**src/rtl/fetch_decode_stage.sv**
```systemverilog
// Instruction fetch and IF/ID pipeline register for the 16-bit MiniMips core.
// Runs the imem request/valid handshake, absorbs stalls with a one-entry skid buffer, applies redirects.
module fetch_decode_stage #(
  parameter int unsigned         PC_WIDTH = 32,
  parameter logic [PC_WIDTH-1:0] RESET_PC = '0,
  parameter int unsigned         PC_STEP  = 2
) (
  input  logic                clk,
  input  logic                reset_n,
  output logic                imem_req,
  output logic [PC_WIDTH-1:0] imem_addr,
  input  logic [15:0]         imem_rdata,
  input  logic                imem_valid,
  input  logic                stall,
  input  logic                branch_taken,
  input  logic [PC_WIDTH-1:0] branch_target,
  output logic                id_valid,
  output logic [PC_WIDTH-1:0] id_pc,
  output logic [PC_WIDTH-1:0] id_pc_next,
  output logic [3:0]          id_opcode,
  output logic [2:0]          id_rs,
  output logic [2:0]          id_rt,
  output logic [2:0]          id_rd,
  output logic [2:0]          id_funct,
  output logic [5:0]          id_imm6
);

  localparam int unsigned INSTR_W = 16;

  typedef enum logic [1:0] {
    BOOT  = 2'd0,
    FETCH = 2'd1,
    HOLD  = 2'd2
  } state_t;

  state_t              state, state_d;
  logic [PC_WIDTH-1:0] pc, pc_d, pc_inc;
  logic [PC_WIDTH-1:0] skid_pc, sel_pc;
  logic [INSTR_W-1:0]  skid_instr, id_instr, sel_instr;
  logic                id_load, id_kill, skid_load, skid_clr;

  assign pc_inc    = pc + PC_WIDTH'(PC_STEP);
  assign imem_req  = (state == FETCH);
  assign imem_addr = pc;

  // Field split of the latched instruction word
  assign id_opcode = id_instr[15:12];
  assign id_rs     = id_instr[11:9];
  assign id_rt     = id_instr[8:6];
  assign id_rd     = id_instr[5:3];
  assign id_funct  = id_instr[2:0];
  assign id_imm6   = id_instr[5:0];

  // Next state, next pc and IF/ID / skid control
  always_comb begin
    state_d   = state;
    pc_d      = pc;
    id_load   = 1'b0;
    id_kill   = 1'b0;
    skid_load = 1'b0;
    skid_clr  = 1'b0;
    sel_pc    = pc;
    sel_instr = imem_rdata;
    unique case (state)
      BOOT: begin
        state_d = FETCH;
        if (branch_taken) begin
          pc_d    = branch_target;
          state_d = BOOT;
        end
      end
      FETCH: begin
        if (branch_taken) begin
          pc_d     = branch_target;
          id_kill  = 1'b1;
          skid_clr = 1'b1;
          state_d  = BOOT;
        end else if (imem_valid) begin
          if (stall) begin
            skid_load = 1'b1;
            state_d   = HOLD;
          end else begin
            id_load = 1'b1;
            pc_d    = pc_inc;
          end
        end else if (!stall) begin
          id_kill = 1'b1;
        end
      end
      HOLD: begin
        sel_pc    = skid_pc;
        sel_instr = skid_instr;
        if (branch_taken) begin
          pc_d     = branch_target;
          id_kill  = 1'b1;
          skid_clr = 1'b1;
          state_d  = BOOT;
        end else if (!stall) begin
          id_load = 1'b1;
          pc_d    = pc_inc;
          state_d = FETCH;
        end
      end
      default: state_d = BOOT;
    endcase
  end

  always_ff @(posedge clk) begin
    if (!reset_n) begin
      state <= BOOT;
      pc    <= RESET_PC;
    end else begin
      state <= state_d;
      pc    <= pc_d;
    end
  end

  // Skid buffer and IF/ID register
  always_ff @(posedge clk) begin
    if (!reset_n) begin
      skid_pc    <= '0;
      skid_instr <= '0;
      id_valid   <= 1'b0;
      id_pc      <= '0;
      id_pc_next <= '0;
      id_instr   <= '0;
    end else begin
      if (skid_load) begin
        skid_pc    <= pc;
        skid_instr <= imem_rdata;
      end else if (skid_clr) begin
        skid_pc    <= '0;
        skid_instr <= '0;
      end
      if (id_load) begin
        id_valid   <= 1'b1;
        id_pc      <= sel_pc;
        id_pc_next <= sel_pc + PC_WIDTH'(PC_STEP);
        id_instr   <= sel_instr;
      end else if (id_kill) begin
        id_valid <= 1'b0;
      end
    end
  end

endmodule

```
**config.mk**
```make
export PLATFORM = ihp-sg13g2
export DESIGN_NAME = fetch_decode_stage
export DESIGN_NICKNAME = d
export VERILOG_FILES = /design/src/rtl/fetch_decode_stage.sv
export SDC_FILE = /design/constraint.sdc
export NUM_CORES = 1
export LEC_CHECK = 0
export ABC_AREA = 0
export BUFFER_PORTS_ARGS = -buffer_cell sg13g2_buf_2
export CAP_MARGIN = 40
export CORE_MARGIN = 25
export CORE_UTILIZATION = 30
export DETAILED_ROUTE_END_ITERATION = 12
export SLEW_MARGIN = 20
export SYNTH_ARGS = -nofsm -noshare
export SYNTH_HDL_FRONTEND = slang
export SYNTH_SLANG_ARGS = --single-unit
export TNS_END_PERCENT = 50
```
**constraint.sdc**
```tcl
create_clock -name clk -period 4.3 [get_ports clk]
set_clock_uncertainty 0.1 [all_clocks]
set_input_delay 0.215 -clock clk [delete_from_list [all_inputs] [get_ports clk]]
set_output_delay 0.215 -clock clk [all_outputs]
set_load 0.05 [all_outputs]
```
==> summary.txt, run 1 <==
Status
  • Status: finished with violations
  • Failing checks: max-fanout violations

Floorplanning
  • Initial core utilization: 0.307
  • Tap cell count: 0
  • Die width: 285 um
  • Core area: 0.0541 mm^2
  • Number of core rows: 61
  • Die Ht: 285 um
  • Ports: 173
  • Die area: 0.0814 mm^2

Drt
  • Post-route ant nets: 0
  • Detail-routed via count per cell: 5.85
  • Drt first pass iters: 5
  • Total wire length: 43.4 mm
  • Routed Metal2 length: 23.1 mm
  • WL Metal4: 796 um
  • Initial DRC Count: 492
  • DR WL Metal3: 19.5 mm
  • DR vias: 8484
  • Avg WL per Cell: 29.9 um
  • Residual DRC count: 0

Worst setup path
  • CP Cell Sequence: nor2b_2 -> buf_1 -> buf_1 -> buf_1 -> mux2_1 -> and4_1 -> nand3_1 -> buf_1 -> or4_1 -> nand3_1
  • Crit. path cell count: 10
  • CP arrival: 2720 ps
  • WP buf/inv: 4
  • CP delay by family, top: simple AND/OR/NAND/NOR gates
  • Worst reg2reg path depth: 10
  • Endpoint type of the worst setup path: flop
  • Worst setup path startpoint: state[1]$_SDFFE_PN0P_
  • Crit path launch type: flop
  • CP max stage delay: 320 ps
  • R2R Path Start: state[1]$_SDFFE_PN0P_
  • Worst EP required: 4440 ps
  • CP max FO: 8
  • Worst path slowest cell: and4_1
  • Most used cell, CP: buf_1
  • Crit Path Class: reg -> reg

STA
  • Crit path time final: 2570 ps
  • Setup violators final: 0
  • Slew margin rel.: 0.835
  • Final Max Slew Viols: 0
  • Setup TNS Final: 0 ps
  • Fin crit share: 0.599
  • Fmax: 0.388 GHz
  • Final Hold Viols: 0
  • RSZ-0062 raised after global routing: no
  • Worst-margin pin slew: 415 ps
  • Max-fanout violation count: 1
  • Final hold slack: 28.0 ps

Pwr
  • Worst IR Drop VDD: 0.00343 V
  • LEAKAGE: 2170 nW
  • Pwr per Cell Area: 193 mW/mm^2

Place
  • Buffers on Ports: 172
  • DP Wirelength: 34.4 mm
  • Gp weighted congestion: 0.527

Synthesis
  • Cells after Synth: 1052
  • #FFs+latches synth: 162
  • Avg Inst Size Synth: 15.8 um^2
  • Netlist cell types: 34
  • Mapped Area: 0.0166 mm^2
  • Syn. warnings: 1
  • Share of the yosys chip area belonging to registers: 0.478

Final layout
  • Fillers: 3482
  • Diodes inserted: 0
  • Nets: 1504
  • Layout area overhead: 26.0%
  • Share of layout cells above drive strength 1: 0.156

GRT
  • Gr usage total: 0.0686
  • Largest net degree at the start of global routing: 17
  • Number of global-route vias before repair: 8725
  • First-pass GRT wire length: 63.9 mm
  • Grt ovf: 0
  • Initial antenna violation count: 0

Clocking
  • Post-CTS resize count: 0
  • Clk buf depth: 3
  • H-tree Lvls: 5
  • Number of buffers created by CTS: 49
  • CTS Root Cell: buf_8
  • Cts hold-fix bufs: 30
  • Worst-path clk slew: 30 ps
  • Worst-Skew Late Latency: 370 ps
  • TritonCTS clock tree: built
  • Setup bufs post-CTS: 0
  • Sink Count: 162

Run
  • Max cap viols: 0

Worst hold path
  • Cells on Worst Hold Path: 5
  • Hold/Removal Path Class: in -> reg
  • Hold Crit Start: branch_target[11]
final timing paths:
kind / endpoint / slack (ps)
setup / recovery: id_pc_next[26]$_SDFFE_PN0P_ / 1730
hold / removal: imem_addr[11]$_SDFFE_PN0P_ / 30
setup reg to reg: id_pc_next[26]$_SDFFE_PN0P_ / 1730
hold reg to reg: id_pc_next[18]$_SDFFE_PN0P_ / 190
sequential cells by signal (all words and copies together), names as in the netlist:
| signal | count |
|---|---|
| skid_instr | 16 |
| imem_addr | 32 |
| id_instr | 16 |
| state | 2 |
| id_pc | 32 |
| skid_pc | 32 |
| id_pc_next | 31 |
| id_valid | 1 |
routing by layer:
metal	GRT usage	share of wire	vias to the layer above
Metal1	-	-	4416
Metal4	0	0.018	7
Metal5	0	0.00097	-
Metal3	0.111	0.45	159
Metal2	0.169	0.53	3902
worst register-to-register path, stage delays in order, from the launching register on:
cell	delay [ps]
dfrbpq_1	180
nor2b_2	190
buf_1	210
buf_1	220
buf_1	260
mux2_1	260
and4_1	320
nand3_1	270
buf_1	180
or4_1	210
nand3_1	50
area by class of cell:
cell class | count | area [um^2] | area share
sequential | 162 | 7940 | 0.379
multi-input combinational | 748 | 7380 | 0.352
timing repair buffer | 310 | 2830 | 0.135
clock buffer | 49 | 1500 | 0.0718
tie | 162 | 1180 | 0.0561
inverter | 18 | 98.0 | 0.00468
clock inverter | 2 | 10.9 | 0.000520
layout by cell type, fill, tap and decap left out, types with 6 or more instances in the layout:
cell           Yosys  layout
tiehi              1     162
and4_1             9       9
a22oi_1           63      63
or4_1              7       7
a21o_1            14      14
nand2b_1           6       6
mux2_1            58      58
buf_2             35     172
buf_8             10      33
and2_1            35      35
nand2_1           52      52
nor3_1            66      66
nand3_1           62      62
buf_1             68     108
o21ai_1           72      72
nand4_1           15      15
buf_16             0      16
dfrbpq_1         162     162
xor2_1             7       7
nor2_1           181     181
nor4_1             8       8
and3_1            14      14
a21oi_1           52      52
dlygate4sd3_1      0      30
inv_1             18      20
per-stage QoR:
step,cells,worst slack [ps],power (mW),util,area (um^2)
2_1_floorplan,1213,2560,2.32,-,17800
6_report,1451,1730,4.04,0.387,20900
3_3_place_gp,1370,1860,2.41,0.350,18900
3_5_place_dp,1370,1780,2.41,0.350,18900
4_1_cts,1451,1750,4.07,0.387,20900
5_1_grt,1451,1540,4.16,0.387,20900
logic make-up (layout without fill, tap and decap cells):
logic type                count (synthesis)  in the layout  synth area share
and+or+nand+nor                         472            472             0.246
AOI/OAI and AO/OA                       206            206             0.124
DFF                                     162            162             0.478
buffers and inverters                   141            379            0.0777
muxes                                    59             59            0.0646
xor gates and xnor gates                 11             11           0.00961
other                                     1            162          0.000437
report_power, final:
| part | total (mW) | internal [mW] | switching (mW) |
|---|---|---|---|
| Combinational | 0.305 | 0.102 | 0.203 |
| Clock | 1.63 | 1.10 | 0.519 |
| Sequential | 2.11 | 2.09 | 0.0271 |
synth_stat cells:
master,number,area [um^2]
a21o_1,14,178
a21oi_1,52,472
a221oi_1,5,72.6
a22oi_1,63,683
and2_1,35,318
and3_1,14,178
and4_1,9,131
buf_1,68,494
buf_2,35,318
buf_4,10,145
buf_8,10,236
dfrbpq_1,162,7940
inv_1,18,98.0
mux2_1,58,1050
mux2_2,1,20.0
nand2_1,52,377
nand2b_1,6,54.4
nand3_1,62,562
nand3b_1,3,38.1
nand4_1,15,163
nor2_1,181,1310
nor2b_1,3,27.2
nor2b_2,1,12.7
nor3_1,66,599
nor3_2,2,32.7
nor4_1,8,87.1
nor4_2,1,21.8
o21ai_1,72,653
or2_1,5,45.4
or3_1,2,25.4
or4_1,7,102
tiehi,1,7.26
xnor2_1,4,58.1
xor2_1,7,102
(Power assumes the default switching activity.)
==> run 2: changes to the inputs <==
Settings changed: ABC_AREA 0 to 1.
Clock period 4.3 ns to 2.7 ns, I/O delays scaled along.
==> run 2 against run 1 <==
Compared with the run above: the flow still finishes with violations (max-fanout violations); clock power increased by 59%; first-iteration DRC count decreased by 17%; critical path depth increased by 10; largest cell class unchanged; highest routed layer unchanged.
==> summary.txt, run 2 <==
Status
  • Status: finished with violations
  • Failing checks: max-fanout violations

STA
  • Fin crit share: 0.951
  • Worst-margin pin slew: 421 ps
  • Fmax: 0.389 GHz
  • Final Hold Viols: 0
  • Crit path time final: 2570 ps
  • Final Max Slew Viols: 0
  • Max-fanout violation count: 1
  • Final hold slack: 186 ps
  • Setup violators final: 0
  • Final worst slack: 131 ps
  • Slew margin rel.: 0.832
  • RSZ-0062 raised after global routing: yes

Worst setup path
  • R2r setup slk: 130 ps
  • Endpoint type of the worst setup path: flop
  • Most used cell, CP: nor3_2
  • Crit path launch type: flop
  • CP max FO: 4
  • Worst reg2reg path depth: 20
  • FF-to-FF End: id_pc_next[29]$_SDFFE_PN0P_
  • CP max stage delay: 200 ps
  • R2R Path Start: state[0]$_SDFFE_PN0P_
  • Worst path slowest cell: dfrbpq_2
  • CP arrival: 2710 ps
  • CP Cell Sequence: buf_1 -> nor2_2 -> nand2_2 -> nand2_1 -> nand2_2 -> nor3_2 -> nand4_1 -> nor3_2 -> nand4_1 -> buf_2 -> nor3_2 -> nand4_1 -> nor3_2 -> nand3_1 -> buf_4 -> nor3_2 -> nand4_1 -> buf_1 -> nand3_1 -> a21oi_1
  • Worst EP required: 2850 ps
  • Crit Path Class: reg -> reg
  • Worst setup path startpoint: state[0]$_SDFFE_PN0P_

Floorplanning
  • Initial core utilization: 0.307
  • Tap cell count: 0
  • Die width: 273 um
  • Die Ht: 273 um
  • Die area: 0.0746 mm^2
  • Number of core rows: 58
  • Ports: 173
  • Core area: 0.0487 mm^2

Drt
  • Avg WL per Cell: 26.5 um
  • Detail-routed via count per cell: 5.49
  • Post-route ant nets: 0
  • Residual DRC count: 0
  • Total wire length: 38.8 mm
  • DR vias: 8010
  • Drt first pass iters: 4
  • Initial DRC Count: 406

Pwr
  • Pwr per Cell Area: 319 mW/mm^2
  • Seq pwr share: 0.516
  • LEAKAGE: 1880 nW
  • Sw frac: 0.192
  • Worst IR Drop VDD: 0.0124 V
  • Internal power: 5.30 mW
  • Switch Pwr: 1.26 mW
  • Gate power share: 0.089
  • Clock share of power: 0.395

Worst hold path
  • Hold Crit Start: id_pc[14]$_SDFFE_PN0P_
  • Worst Hold Endpoint: id_pc[14]$_SDFFE_PN0P_
  • Hold/Removal Path Class: reg -> reg
  • Cells on Worst Hold Path: 2

Clocking
  • H-tree Lvls: 5
  • TritonCTS clock tree: built
  • CTS Root Cell: buf_8
  • Sink Count: 162
  • Number of buffers created by CTS: 49
  • Worst-path clk slew: 30 ps
  • Worst-Skew Late Latency: 370 ps
  • Clk buf depth: 3

Final layout
  • Most frequent cells in the layout: buf_2 (177), tiehi (162), dfrbpq_1 (156)
  • Final Non-Filler Cells: 1460
  • Share of layout cells above drive strength 1: 0.177
  • Most common cell after layout, fill and taps aside: buf_2
  • Layout area overhead: 37.8%
  • Nets: 1512
  • Diodes inserted: 0

GRT
  • Initial antenna violation count: 0
  • Gr usage total: 0.0670
  • Number of global-route vias before repair: 8311
  • First-pass GRT wire length: 56.9 mm
  • Largest net degree at the start of global routing: 17
  • Grt ovf: 0

Synthesis
  • Area fraction of the dominant cell type after synthesis: 0.531
  • Cells after Synth: 957
  • Netlist cell types: 29
  • Commonest cells post-synth: dfrbpq_1 (162), a21oi_1 (139), o21ai_1 (131)
  • Avg Inst Size Synth: 15.6 um^2
  • Top FF cell, synth: dfrbpq_1
  • #FFs+latches synth: 162
  • Synth area leaders: dfrbpq_1 (53%), a21oi_1 (8.4%), o21ai_1 (8.0%)
  • Syn. warnings: 1
  • Dominant cell type by area after synthesis: dfrbpq_1
  • Mapped Area: 0.0149 mm^2
  • Share of the yosys chip area belonging to registers: 0.531
  • Most common cell in the synthesized netlist: dfrbpq_1

Place
  • Post-Place Cells: 1322
  • Pre-CTS setup slack: -46.8 ps
  • DP Wirelength: 30.7 mm
  • Gp weighted congestion: 0.495
  • Buffers on Ports: 172

Run
  • Max cap viols: 0
==> run 2: cell types whose count changed in the layout (fill, tap and decap cells not counted), sizes merged, moves of 32 or more <==
cell   before  now
nand2      52   84
buf       329  369
mux2       59    2
a21oi      52  140
o21ai      72  131
inv        20   83
nand3      62   16
and2       35    3
nor2      181   86
nor3       68   16
==> run 2: cells by family (layout without fill, tap and decap cells) <==
family                    after synthesis  after routing  synth area share
xor gates and xnor gates               35             35            0.0340
AOI/OAI and AO/OA                     340            340             0.219
and+or+nand+nor                       255            255             0.143
other                                   1            162          0.000486
DFF                                   162            162             0.531
buffers and inverters                 162            504            0.0704
muxes                                   2              2           0.00243
==> run 2: worst max path at each step <==
stage                                        endpoint  slack, ps  depth (start not counted)
after floorplan            imem_addr[29]$_SDFFE_PN0P_        -50                         16
after global placement     imem_addr[31]$_SDFFE_PN0P_        120                         17
after detailed placement  id_pc_next[31]$_SDFFE_PN0P_        -50                         18
after CTS                 id_pc_next[30]$_SDFFE_PN0P_        -30                         17
after global routing       imem_addr[31]$_SDFFE_PN0P_        -80                         17
final                     id_pc_next[29]$_SDFFE_PN0P_        130                         20
==> run 2: timing repair <==
item	4_1_cts	5_1_grt
endpoints found under the hold margin	78	0
gates resized for setup	1	9
setup buffers	0	34
hold buffers	52	0
pin swaps	0	19
setup endpoints to repair	2	13
==> run 2: cell type report <==
type                    count  area (um^2)
inverters                  81          454
clock inverters             2         10.9
tie cells                 162         1180
repair buffers            371         3510
clock buffers              50         1510
multi-input cells         632         5970
fillers                  3011        28100
flip-flops and latches    162         7950
==> run 2: through the flow <==
| stage | total power, mW | cell area, um^2 | util | TNS, ps |
|---|---|---|---|---|
| floorplan | 3.75 | 16100 | - | -167 |
| global placement | 3.93 | 17900 | 0.368 | 0 |
| detailed placement | 3.94 | 17900 | 0.368 | -46.8 |
| CTS | 6.58 | 20300 | 0.416 | -26.8 |
| global route | 6.78 | 20600 | 0.422 | -349 |
| finish | 6.56 | 20600 | 0.422 | 0 |
==> run 2: critical path: cells and delay by family, from the launching register on <==
kind,cells,cell delay (ps)
AO/OA/AOI/OAI,1,70
buffers and inverters,4,410
flip-flops,1,200
AND/OR/NAND/NOR,15,1650
==> run 2: power groups by stage <==
stage	combinational [mW]	sequential, mW	clock, mW
detailed placement	0.522	3.42	0
floorplan	0.244	3.50	0
global route	0.641	3.40	2.74
CTS	0.573	3.39	2.62
finish	0.583	3.39	2.59
global placement	0.519	3.41	0
==> run 2: routing by layer <==
layer | vias up | wire length [um] | global-route usage
Metal5 | - | 34 | 0
Metal3 | 184 | 18000 | 0.115
Metal4 | 6 | 1690 | 0.00768
Metal2 | 3616 | 19000 | 0.150
Metal1 | 4204 | - | -
==> run 3: changes to the inputs <==
Settings changed: CORE_UTILIZATION 30 to 47, PLACE_DENSITY from default to 0.71.
==> run 3 against run 2 <==
Compared with the run above: worst hold slack got worse by 2.9 ps; critical path type unchanged; routed wire length is 6.1% lower; sequential share of layout area decreased by 0.071 points; largest power group unchanged; die area down 30%; via count down 1.0%; the flow finishes with violations (max-fanout violations, negative setup slack); non-clock buffer count rose by 6; flip-flop and latch count unchanged.
==> summary.txt, run 3 (synthesis gave the netlist of run 2 again) <==
Status
  • Status: finished with violations
  • Failing checks: max-fanout violations, negative setup slack

GRT
  • First-pass GRT wire length: 53.7 mm
  • Number of global-route vias before repair: 7905
  • Gr usage total: 0.0899
  • Largest net degree at the start of global routing: 17
  • Grt ovf: 0
  • Initial antenna violation count: 0

Floorplanning
  • Die Ht: 228 um
  • Number of core rows: 46
  • Ports: 173
  • Tap cell count: 0
  • Die area: 0.0521 mm^2
  • Die width: 228 um
  • Initial core utilization: 0.484
  • Core area: 0.0309 mm^2

Drt
  • Routed Metal2 length: 18.0 mm
  • Drt first pass iters: 4
  • Detail-routed via count per cell: 5.41
  • Total wire length: 36.4 mm
  • Initial DRC Count: 475
  • Post-route ant nets: 0
  • DR vias: 7929
  • Avg WL per Cell: 24.8 um
  • WL Metal4: 1.44 mm
  • DR WL Metal3: 17.0 mm
  • Residual DRC count: 0

Pwr
  • Worst IR Drop VDD: 0.0149 V
  • Switch Pwr: 1.22 mW
  • LEAKAGE: 769 nW
  • Clock share of power: 0.392
  • Pwr per Cell Area: 316 mW/mm^2
  • Sw frac: 0.186
  • Internal power: 5.30 mW
  • Seq pwr share: 0.520
  • Gate power share: 0.088

Place
  • Gp weighted congestion: 0.532
  • Post-Place Cells: 1322
  • DP Wirelength: 27.9 mm
  • Buffers on Ports: 172
  • Pre-CTS setup slack: -20.8 ps

STA
  • Final hold slack: 183 ps
  • Fin crit share: 1.00
  • RSZ-0062 raised after global routing: yes
  • Setup violators final: 1
  • Final Hold Viols: 0
  • Final Max Slew Viols: 0
  • Worst-margin pin slew: 551 ps
  • Crit path time final: 2710 ps
  • Setup TNS Final: -11.2 ps
  • Max-fanout violation count: 1
  • Slew margin rel.: 0.780
  • Fmax: 0.369 GHz
  • Final worst slack: -11.2 ps

Clocking
  • H-tree Lvls: 5
  • Worst-path clk slew: 30 ps
  • Number of buffers created by CTS: 49
  • CTS Root Cell: buf_8
  • Clk buf depth: 3
  • Sink Count: 162
  • Worst-Skew Late Latency: 380 ps
  • TritonCTS clock tree: built

Worst setup path
  • R2R Path Start: imem_addr[1]$_SDFFE_PN0P_
  • CP arrival: 2850 ps
  • Crit path launch type: flop
  • Worst setup path startpoint: imem_addr[1]$_SDFFE_PN0P_
  • Worst EP required: 2840 ps
  • Endpoint type of the worst setup path: flop
  • CP max FO: 5
  • Crit Path Class: reg -> reg

Final layout
  • Layout area overhead: 38.0%
  • Fillers: 1572
  • Final Non-Filler Cells: 1466
  • Most common cell after layout, fill and taps aside: buf_2
  • Most frequent cells in the layout: buf_2 (178), tiehi (162), dfrbpq_1 (156)
  • Nets: 1518
  • Share of layout cells above drive strength 1: 0.177
  • Fin util: 0.668
  • Diodes inserted: 0

Worst hold path
  • Hold Crit Start: id_pc[21]$_SDFFE_PN0P_
  • Hold/Removal Path Class: reg -> reg

Run
  • Max cap viols: 0
==> run 3: final timing paths <==
kind	endpoint	cells past startpoint	slack (ps)
max	imem_addr[30]$_SDFFE_PN0P_	18	-10
min	id_pc[21]$_SDFFE_PN0P_	2	180
max reg2reg	imem_addr[30]$_SDFFE_PN0P_	18	-10
min reg2reg	id_pc[21]$_SDFFE_PN0P_	2	180
==> run 3: timing repair <==
action	CTS	global route
setup buffers	0	40
setup endpoints to repair	1	12
hold endpoints to repair	71	0
resized for setup	1	10
gates cloned	0	0
pin swaps	0	20
hold buffers	53	0
==> run 3: final cells by class <==
cell class                      instances  area [um^2]  share of cell area
Tie cell                              162         1180              0.0570
Multi-Input combinational cell        632         5960               0.289
Clock inverter                          2         10.9            0.000528
Inverter                               81          455              0.0221
Clock buffer                           50         1510              0.0733
Sequential cell                       162         7950               0.385
Timing Repair Buffer                  377         3550               0.172
==> run 3: layer usage <==
layer,share of wire,global-route usage
Metal2,0.49,0.208
Metal3,0.47,0.151
Metal4,0.040,0.00634
Metal5,0,0
==> run 3: stage by stage <==
stage                     total power, mW  cell area [um^2]
after floorplan                      3.75             16100
after global placement               3.92             17900
after detailed placement             3.93             17900
after CTS                            6.53             20300
after global routing                 6.71             20600
final                                6.52             20600
==> run 3: critical path: stages (launching register included) <==
cell      delay, ps
dfrbpq_2        210
nand2_2          70
nor3_2          140
nand4_1         180
nor3_2          180
nand4_1         190
nor3_2          120
nand4_1         110
buf_2           120
nor3_2           80
nand4_1         190
nor3_2          200
nand3_1         170
buf_1           110
nor3_2          100
buf_1           100
xor2_1          100
o21ai_1          60
a21oi_1          70
==> run 3: power groups by stage <==
stage,registers [mW],clock network (mW),logic (mW)
after floorplan,3.50,0,0.244
after global placement,3.41,0,0.507
after detailed placement,3.42,0,0.512
after CTS,3.39,2.58,0.563
after global routing,3.40,2.69,0.629
final,3.39,2.55,0.575
